===== config.mk =====
export PLATFORM = ihp-sg13g2
export DESIGN_NAME = dummy_rtl_dma_stream
export DESIGN_NICKNAME = d
export VERILOG_FILES = /design/src/rtl/dummy_rtl_dma_stream_pkg.sv /design/src/rtl/dummy_rtl_dma_buf.sv /design/src/rtl/dummy_rtl_dma_stream.sv
export SDC_FILE = /design/constraint.sdc
export NUM_CORES = 2
export LEC_CHECK = 0
export ABC_AREA = 1
export BUFFER_PORTS_ARGS = -buffer_cell sg13g2_buf_4
export CAP_MARGIN = 5
export CORE_MARGIN = 24
export CORE_UTILIZATION = 56
export CTS_BUF_LIST = sg13g2_buf_4
export CTS_CLUSTER_SIZE = 7
export DETAILED_ROUTE_END_ITERATION = 12
export PLACE_DENSITY = 0.82
export SLEW_MARGIN = 20
export SYNTH_ARGS = -nofsm -noshare
export SYNTH_HDL_FRONTEND = slang
export SYNTH_HIERARCHICAL = 1
export SYNTH_SLANG_ARGS = --single-unit

===== constraint.sdc =====
create_clock -name clk -period 3.85 [get_ports clk]
set_clock_uncertainty 0.2 [all_clocks]
set_input_delay 0.77 -clock clk [delete_from_list [all_inputs] [get_ports clk]]
set_output_delay 0.77 -clock clk [all_outputs]
set_load 0.1 [all_outputs]

===== src/rtl/dummy_rtl_dma_stream_pkg.sv =====
// Shared types, mode encodings and word helpers for the DMA stream accelerator.
package dummy_rtl_dma_stream_pkg;

  localparam int unsigned WORD_MAX_W = 64;
  localparam int unsigned CNT_W      = 32;

  typedef enum logic [2:0] {
    IDLE,
    RD_REQ,
    RD_DATA,
    WR_REQ,
    WR_DATA,
    DONE
  } state_e;

  localparam logic [1:0] MODE_COPY     = 2'd0;
  localparam logic [1:0] MODE_INVERT   = 2'd1;
  localparam logic [1:0] MODE_INC      = 2'd2;
  localparam logic [1:0] MODE_COPY_ALT = 2'd3;

  // Payload of a DMA ctrl request (read or write side).
  typedef struct packed {
    logic [CNT_W-1:0] index;
    logic [CNT_W-1:0] length;
    logic [2:0]       size;
  } dma_ctrl_t;

  function automatic logic [2:0] size_code(input int unsigned data_w);
    return (data_w == 32) ? 3'd2 : 3'd3;
  endfunction

  // Evaluated at full width; callers truncate, so increment wraps at their word width.
  function automatic logic [WORD_MAX_W-1:0] transform(input logic [1:0]            mode,
                                                      input logic [WORD_MAX_W-1:0] word);
    logic [WORD_MAX_W-1:0] res;
    res = word;
    case (mode)
      MODE_INVERT: res = ~word;
      MODE_INC:    res = word + WORD_MAX_W'(1);
      default:     res = word;
    endcase
    return res;
  endfunction

  function automatic logic [CNT_W-1:0] burst_len(input logic [CNT_W-1:0] remaining,
                                                 input logic [CNT_W-1:0] burst_max);
    return (remaining > burst_max) ? burst_max : remaining;
  endfunction

endpackage


===== src/rtl/dummy_rtl_dma_buf.sv =====
// Burst staging buffer: one write port, one registered read port.
module dummy_rtl_dma_buf #(
  parameter int unsigned DATA_W = 64,
  parameter int unsigned DEPTH  = 16,
  parameter int unsigned AW     = 4
) (
  input  logic              clk,
  input  logic              rst,
  input  logic              we_i,
  input  logic [AW-1:0]     waddr_i,
  input  logic [DATA_W-1:0] wdata_i,
  input  logic              re_i,
  input  logic [AW-1:0]     raddr_i,
  output logic [DATA_W-1:0] rdata_o
);

  logic [DATA_W-1:0] mem_q [DEPTH];
  logic [DATA_W-1:0] rdata_q;

  always_ff @(posedge clk) begin
    if (we_i) begin
      mem_q[waddr_i] <= wdata_i;
    end
  end

  always_ff @(posedge clk) begin
    if (rst) begin
      rdata_q <= '0;
    end else if (re_i) begin
      rdata_q <= mem_q[raddr_i];
    end
  end

  assign rdata_o = rdata_q;

endmodule


===== src/rtl/dummy_rtl_dma_stream.sv =====
// DMA test accelerator: burst-reads words, transforms them, writes them back after the input region.
module dummy_rtl_dma_stream
  import dummy_rtl_dma_stream_pkg::*;
#(
  parameter int unsigned DATA_W    = 64,
  parameter int unsigned BURST_MAX = 16
) (
  input  logic              clk,
  input  logic              rst,
  input  logic [31:0]       conf_info_size,
  input  logic [31:0]       conf_info_mode,
  input  logic              conf_done,
  output logic              dma_read_ctrl_valid,
  input  logic              dma_read_ctrl_ready,
  output logic [31:0]       dma_read_ctrl_data_index,
  output logic [31:0]       dma_read_ctrl_data_length,
  output logic [2:0]        dma_read_ctrl_data_size,
  input  logic              dma_read_chnl_valid,
  output logic              dma_read_chnl_ready,
  input  logic [DATA_W-1:0] dma_read_chnl_data,
  output logic              dma_write_ctrl_valid,
  input  logic              dma_write_ctrl_ready,
  output logic [31:0]       dma_write_ctrl_data_index,
  output logic [31:0]       dma_write_ctrl_data_length,
  output logic [2:0]        dma_write_ctrl_data_size,
  output logic              dma_write_chnl_valid,
  input  logic              dma_write_chnl_ready,
  output logic [DATA_W-1:0] dma_write_chnl_data,
  output logic              acc_done,
  output logic [31:0]       debug
);

  localparam int unsigned     AW          = (BURST_MAX > 1) ? $clog2(BURST_MAX) : 1;
  localparam logic [2:0]      SIZE_CODE   = size_code(DATA_W);
  localparam logic [CNT_W-1:0] BURST_MAX_W = CNT_W'(BURST_MAX);
  localparam dma_ctrl_t       CTRL_RST    = '{index: '0, length: '0, size: SIZE_CODE};

  state_e           state_q, state_d;
  logic [CNT_W-1:0] size_q, size_d;
  logic [1:0]       mode_q, mode_d;
  logic [CNT_W-1:0] processed_q, processed_d;
  logic [AW-1:0]    beat_q, beat_d;
  logic [AW-1:0]    wbeat_q, wbeat_d;
  logic [CNT_W-1:0] debug_q, debug_d;
  logic             acc_done_q, acc_done_d;
  logic             rd_ctrl_valid_q, rd_ctrl_valid_d;
  logic             rd_chnl_ready_q, rd_chnl_ready_d;
  logic             wr_ctrl_valid_q, wr_ctrl_valid_d;
  logic             wr_chnl_valid_q, wr_chnl_valid_d;
  dma_ctrl_t        rd_ctrl_q, rd_ctrl_d;
  dma_ctrl_t        wr_ctrl_q, wr_ctrl_d;

  logic              buf_we_c;
  logic [AW-1:0]     buf_waddr_c;
  logic [DATA_W-1:0] buf_wdata_c;
  logic              buf_re_c;
  logic [AW-1:0]     buf_raddr_c;
  logic [DATA_W-1:0] buf_rdata_c;

  logic             rd_ctrl_hs_c, rd_chnl_hs_c, wr_ctrl_hs_c, wr_chnl_hs_c;
  logic             last_rd_beat_c, last_wr_beat_c;
  logic [CNT_W-1:0] next_proc_c, next_len_c, first_len_c;
  logic             unused_mode_c;

  assign rd_ctrl_hs_c   = rd_ctrl_valid_q & dma_read_ctrl_ready;
  assign rd_chnl_hs_c   = rd_chnl_ready_q & dma_read_chnl_valid;
  assign wr_ctrl_hs_c   = wr_ctrl_valid_q & dma_write_ctrl_ready;
  assign wr_chnl_hs_c   = wr_chnl_valid_q & dma_write_chnl_ready;
  // The current burst length lives in the read request payload and is reused on the write side.
  assign last_rd_beat_c = (beat_q == AW'(rd_ctrl_q.length - CNT_W'(1)));
  assign last_wr_beat_c = (wbeat_q == AW'(rd_ctrl_q.length - CNT_W'(1)));
  assign next_proc_c    = processed_q + rd_ctrl_q.length;
  assign next_len_c     = burst_len(size_q - next_proc_c, BURST_MAX_W);
  assign first_len_c    = burst_len(conf_info_size, BURST_MAX_W);
  assign unused_mode_c  = ^conf_info_mode[31:2];

  // Next-state and next-output logic.
  always_comb begin
    state_d         = state_q;
    size_d          = size_q;
    mode_d          = mode_q;
    processed_d     = processed_q;
    beat_d          = beat_q;
    wbeat_d         = wbeat_q;
    debug_d         = debug_q;
    acc_done_d      = 1'b0;
    rd_ctrl_valid_d = rd_ctrl_valid_q;
    rd_chnl_ready_d = rd_chnl_ready_q;
    wr_ctrl_valid_d = wr_ctrl_valid_q;
    wr_chnl_valid_d = wr_chnl_valid_q;
    rd_ctrl_d       = rd_ctrl_q;
    wr_ctrl_d       = wr_ctrl_q;
    buf_we_c        = 1'b0;
    buf_waddr_c     = beat_q;
    buf_wdata_c     = DATA_W'(transform(mode_q, WORD_MAX_W'(dma_read_chnl_data)));
    buf_re_c        = 1'b0;
    buf_raddr_c     = '0;

    case (state_q)
      IDLE: begin
        if (conf_done) begin
          size_d      = conf_info_size;
          mode_d      = conf_info_mode[1:0];
          processed_d = '0;
          if (conf_info_size != '0) begin
            state_d          = RD_REQ;
            rd_ctrl_valid_d  = 1'b1;
            rd_ctrl_d.index  = '0;
            rd_ctrl_d.length = first_len_c;
          end else begin
            state_d = DONE;
          end
        end
      end
      RD_REQ: begin
        if (rd_ctrl_hs_c) begin
          rd_ctrl_valid_d = 1'b0;
          rd_chnl_ready_d = 1'b1;
          beat_d          = '0;
          state_d         = RD_DATA;
        end
      end
      RD_DATA: begin
        if (rd_chnl_hs_c) begin
          buf_we_c = 1'b1;
          beat_d   = beat_q + AW'(1);
          if (last_rd_beat_c) begin
            rd_chnl_ready_d  = 1'b0;
            wr_ctrl_valid_d  = 1'b1;
            wr_ctrl_d.index  = size_q + processed_q;
            wr_ctrl_d.length = rd_ctrl_q.length;
            state_d          = WR_REQ;
          end
        end
      end
      WR_REQ: begin
        // Prefetch word 0 so it is on the bus together with the rising write valid.
        if (wr_ctrl_hs_c) begin
          wr_ctrl_valid_d = 1'b0;
          wr_chnl_valid_d = 1'b1;
          wbeat_d         = '0;
          buf_re_c        = 1'b1;
          buf_raddr_c     = '0;
          state_d         = WR_DATA;
        end
      end
      WR_DATA: begin
        if (wr_chnl_hs_c) begin
          debug_d = debug_q + CNT_W'(1);
          if (last_wr_beat_c) begin
            wr_chnl_valid_d = 1'b0;
            processed_d     = next_proc_c;
            if (next_proc_c == size_q) begin
              state_d = DONE;
            end else begin
              state_d          = RD_REQ;
              rd_ctrl_valid_d  = 1'b1;
              rd_ctrl_d.index  = next_proc_c;
              rd_ctrl_d.length = next_len_c;
            end
          end else begin
            wbeat_d     = wbeat_q + AW'(1);
            buf_re_c    = 1'b1;
            buf_raddr_c = wbeat_q + AW'(1);
          end
        end
      end
      DONE: begin
        acc_done_d = 1'b1;
        state_d    = IDLE;
      end
      default: state_d = IDLE;
    endcase
  end

  always_ff @(posedge clk) begin
    if (rst) begin
      state_q         <= IDLE;
      size_q          <= '0;
      mode_q          <= MODE_COPY;
      processed_q     <= '0;
      beat_q          <= '0;
      wbeat_q         <= '0;
      debug_q         <= '0;
      acc_done_q      <= 1'b0;
      rd_ctrl_valid_q <= 1'b0;
      rd_chnl_ready_q <= 1'b0;
      wr_ctrl_valid_q <= 1'b0;
      wr_chnl_valid_q <= 1'b0;
      rd_ctrl_q       <= CTRL_RST;
      wr_ctrl_q       <= CTRL_RST;
    end else begin
      state_q         <= state_d;
      size_q          <= size_d;
      mode_q          <= mode_d;
      processed_q     <= processed_d;
      beat_q          <= beat_d;
      wbeat_q         <= wbeat_d;
      debug_q         <= debug_d;
      acc_done_q      <= acc_done_d;
      rd_ctrl_valid_q <= rd_ctrl_valid_d;
      rd_chnl_ready_q <= rd_chnl_ready_d;
      wr_ctrl_valid_q <= wr_ctrl_valid_d;
      wr_chnl_valid_q <= wr_chnl_valid_d;
      rd_ctrl_q       <= rd_ctrl_d;
      wr_ctrl_q       <= wr_ctrl_d;
    end
  end

  dummy_rtl_dma_buf #(
    .DATA_W (DATA_W),
    .DEPTH  (BURST_MAX),
    .AW     (AW)
  ) u_buf (
    .clk     (clk),
    .rst     (rst),
    .we_i    (buf_we_c),
    .waddr_i (buf_waddr_c),
    .wdata_i (buf_wdata_c),
    .re_i    (buf_re_c),
    .raddr_i (buf_raddr_c),
    .rdata_o (buf_rdata_c)
  );

  assign dma_read_ctrl_valid        = rd_ctrl_valid_q;
  assign dma_read_ctrl_data_index   = rd_ctrl_q.index;
  assign dma_read_ctrl_data_length  = rd_ctrl_q.length;
  assign dma_read_ctrl_data_size    = rd_ctrl_q.size;
  assign dma_read_chnl_ready        = rd_chnl_ready_q;
  assign dma_write_ctrl_valid       = wr_ctrl_valid_q;
  assign dma_write_ctrl_data_index  = wr_ctrl_q.index;
  assign dma_write_ctrl_data_length = wr_ctrl_q.length;
  assign dma_write_ctrl_data_size   = wr_ctrl_q.size;
  assign dma_write_chnl_valid       = wr_chnl_valid_q;
  assign dma_write_chnl_data        = buf_rdata_c;
  assign acc_done                   = acc_done_q;
  assign debug                      = debug_q;

endmodule


==> impl_metrics.env <==
export IMPL_status="finished, violations left"
export IMPL_failed_checks="fanout limit, setup timing"
export IMPL_fin_tns_setup_ns=-3.30
export IMPL_n_antenna_cell=0
export IMPL_min_from="u_buf/mem_q[7][59]"
export IMPL_place_area_um2=137000
export IMPL_final_common_cell="nand2_1"
export IMPL_fmax_mhz=248
export IMPL_cp_slowest_cell="dfrbpq_1"
export IMPL_hold_depth=2
export IMPL_vias=62000
export IMPL_required_ns=4.23
export IMPL_rsz0062_at_grt="yes"
export IMPL_antenna_found_initial=1
export IMPL_syn_inst=8428
export IMPL_crit_arrival_ns=4.41
export IMPL_final_cell_area_um2=144000
export IMPL_metal4_length_um=16100
export IMPL_worst_setup_path_type="flip-flop to flip-flop"
export IMPL_gp_congestion=0.565
export IMPL_p_leak_nw=5810
export IMPL_crit_family="buffers and inverters"
export IMPL_report_final_slew_viol_count=0
export IMPL_tightest_slew_ns=0.625
export IMPL_reg2regPathDepth=45
export IMPL_synth_distinct_cells=37
export IMPL_initialDrtViolationCount=4133
export IMPL_ir_worst_vdd_uv=13200
export IMPL_core_area_um2=225000
export IMPL_hold_violations=0
export IMPL_wire_per_inst_um=25.9
export IMPL_reg2reg_slack_ns=-0.18
export IMPL_period_share_pct=105
export IMPL_wirelength_um=283000
export IMPL_die_area_um2=276000
export IMPL_max_stage_delay_ns=0.20
export IMPL_rows=125
export IMPL_numCtsBuffers=272
export IMPL_cp_common_cell="buf_1"
export IMPL_r2r_end="dma_write_ctrl_data_index[11]"
export IMPL_synth_avg_cell_area_um2=15.1
export IMPL_synth_largest_area_cell="dfrbpq_1"
export IMPL_post_dp_hpwl_um=219000
export IMPL_synth_seq_cells=1276
export IMPL_cts_path_max_buffers=4
export IMPL_grt_pass1_wl_um=423000
export IMPL_pin_count=370
export IMPL_syn_cell_area_um2=128000
export IMPL_route_top_layer_used="Metal5"
export IMPL_drc=0
export IMPL_drive_gt1_share_pct=10.6
export IMPL_start_util_pct=56.6
export IMPL_synth_seq_area_share_pct=49.0
export IMPL_power_density_nw_per_um2=225
export IMPL_end_kind="flip-flop"
export IMPL_cts_tree="done"
export IMPL_drv_fanout=1
export IMPL_areaGrowthSynthToFinish_pct=12.7
export IMPL_relSlewSlack_pct=75.1
export IMPL_worst_path_buf_inv=30
export IMPL_drv_cap=0
export IMPL_finalSetupViolations=38
export IMPL_ant_nets=0
export IMPL_clk_pin_slew_ns=0.05
export IMPL_avgViaCountPerCell=5.68
export IMPL_wl_metal3_um=128000
export IMPL_cts_root_buf="buf_4"
export IMPL_min_to="u_buf/mem_q[7][59]"
export IMPL_path_max_fanout=3
export IMPL_grt_max_degree=17
export IMPL_tap_cells=0
export IMPL_clock_latency_ns=0.69
export IMPL_synthFlopType="dfrbpq_1"
export IMPL_die_height_um=525
export IMPL_worstReg2RegStart="processed_q[0]"
export IMPL_die_width_um=525
export IMPL_mostFrequentLayoutCells="nand2_1 (2,194), tiehi (1,280), dfrbpq_1 (1,269), o21ai_1 (1,221), buf_1 (1,065)"
export IMPL_cp_start_kind="flip-flop"
export IMPL_grt_pass1_vias=60000
export IMPL_fill_cells=11400
export IMPL_numPortBuffers=279
export IMPL_yosysTopAreaCellShare_pct=49.0
export IMPL_fin_ws_ns=-0.179
export IMPL_synthesis_yosys_warnings=4
export IMPL_yosys_top_cells_area="dfrbpq_1 (49%), nand2_1 (13%), o21ai_1 (8.7%)"
export IMPL_grtUsageTotal_pct=12.7
export IMPL_dp_slack_ns=-0.337
export IMPL_min_period_ns=4.03
export IMPL_fin_nets=10900
export IMPL_hp_class="flip-flop to flip-flop"
export IMPL_cts_sinks=1276
export IMPL_grt_overflow_total=0
export IMPL_total_power_w=0.0324
export IMPL_wl_metal2_um=138000
export IMPL_h_tree_depth=5
export IMPL_drtPass1Iterations=7
kinds of logic after synthesis:
logic type,count (synthesis),share of synthesized area (%)
AND/OR/NAND/NOR,3986,25.2
AO/OA/AOI/OAI,1641,11.9
buffers and inverters,1397,12.5
flip-flops,1276,49.0
XOR/XNOR,125,1.42
other,3,0.0171
worst reg2reg max path: cells and delay by family (launching register included):
| family | cells | stage delay [ns] |
|---|---|---|
| buf+inv | 30 | 2.22 |
| simple gates | 13 | 1.18 |
| flops | 1 | 0.20 |
| compound gates | 2 | 0.14 |
worst max-delay path by stage:
| stage | start | end | slack [ns] | cells past startpoint |
|---|---|---|---|---|
| finish | processed_q[0] | dma_write_ctrl_data_index[11] | -0.18 | 45 |
| CTS | processed_q[0] | dma_read_ctrl_data_index[0] | 0.0004 | 33 |
| floorplan | dma_write_chnl_ready | debug[31] | -0.49 | 66 |
| global route | dma_read_ctrl_data_length[1] | dma_read_ctrl_data_index[31] | -0.40 | 32 |
| global placement | dma_write_chnl_ready | debug[31] | -0.21 | 67 |
| detailed placement | processed_q[0] | dma_read_ctrl_data_index[18] | -0.34 | 32 |
synthesized netlist by cell type, types with 22 or more instances:
| library cell | number |
|---|---|
| nand2_1 | 2258 |
| dfrbpq_1 | 1276 |
| o21ai_1 | 1221 |
| nand3_1 | 691 |
| inv_1 | 614 |
| a21oi_1 | 363 |
| nor2_1 | 352 |
| nand2b_1 | 279 |
| buf_8 | 253 |
| buf_1 | 230 |
| nand2_2 | 148 |
| buf_4 | 147 |
| xnor2_1 | 86 |
| buf_2 | 72 |
| nor3_1 | 56 |
| nor2_2 | 55 |
| a21oi_2 | 50 |
| buf_16 | 42 |
| nor2b_2 | 40 |
| xor2_1 | 39 |
| inv_2 | 33 |
| nand3b_1 | 27 |
| nor2b_1 | 26 |
| nand4_1 | 22 |
flip-flops by register name, summed over array words and instances (netlist names), 4 cells and up:
signal,cells
processed_q,32
debug,32
u_buf/mem_q,1024
dma_read_ctrl_data_index,32
size_q,32
u_buf/rdata_o,64
wbeat_q,4
dma_read_ctrl_data_length,5
dma_write_ctrl_data_index,32
beat_q,4
dma_write_ctrl_data_length,5
report_power, final:
group / internal [W] / switching [W]
sequential: 0.0190 / 0.000425
clock: 0.00275 / 0.00340
combinational: 0.00229 / 0.00454
per-layer routing:
layer / up-vias / GRT usage, %
Metal5: - / 0
Metal4: 38 / 0.464
Metal3: 2287 / 21.1
Metal2: 28300 / 30.1
Metal1: 31400 / -
per-stage QoR:
stage	utilization (%)	instances	hold slack, ns
finish	63.8	10900	0.0899
global route	63.8	10900	0.00251
CTS	63.3	10800	0.000267
detailed placement	60.9	10400	0.0787
global placement	60.9	10400	0.0750
floorplan	-	9761	0.0645
repair_timing:
action | 4_1_cts | 5_1_grt
pin swaps | 19 | 55
gates resized for setup | 31 | 84
endpoints found under the hold margin | 1 | 10
setup buffers | 47 | 100
endpoints found under the setup margin | 39 | 49
hold buffers | 1 | 10
cell type report:
type	count	area [um2]	area share, %
Tie cell	1336	9700	6.74
Multi-Input combinational cell	5752	49500	34.4
Sequential cell	1276	62500	43.5
Timing Repair Buffer	1482	13600	9.45
Inverter	653	3670	2.55
Clock buffer	273	3960	2.75
Clock inverter	148	902	0.627
(Power assumes the default switching activity.)
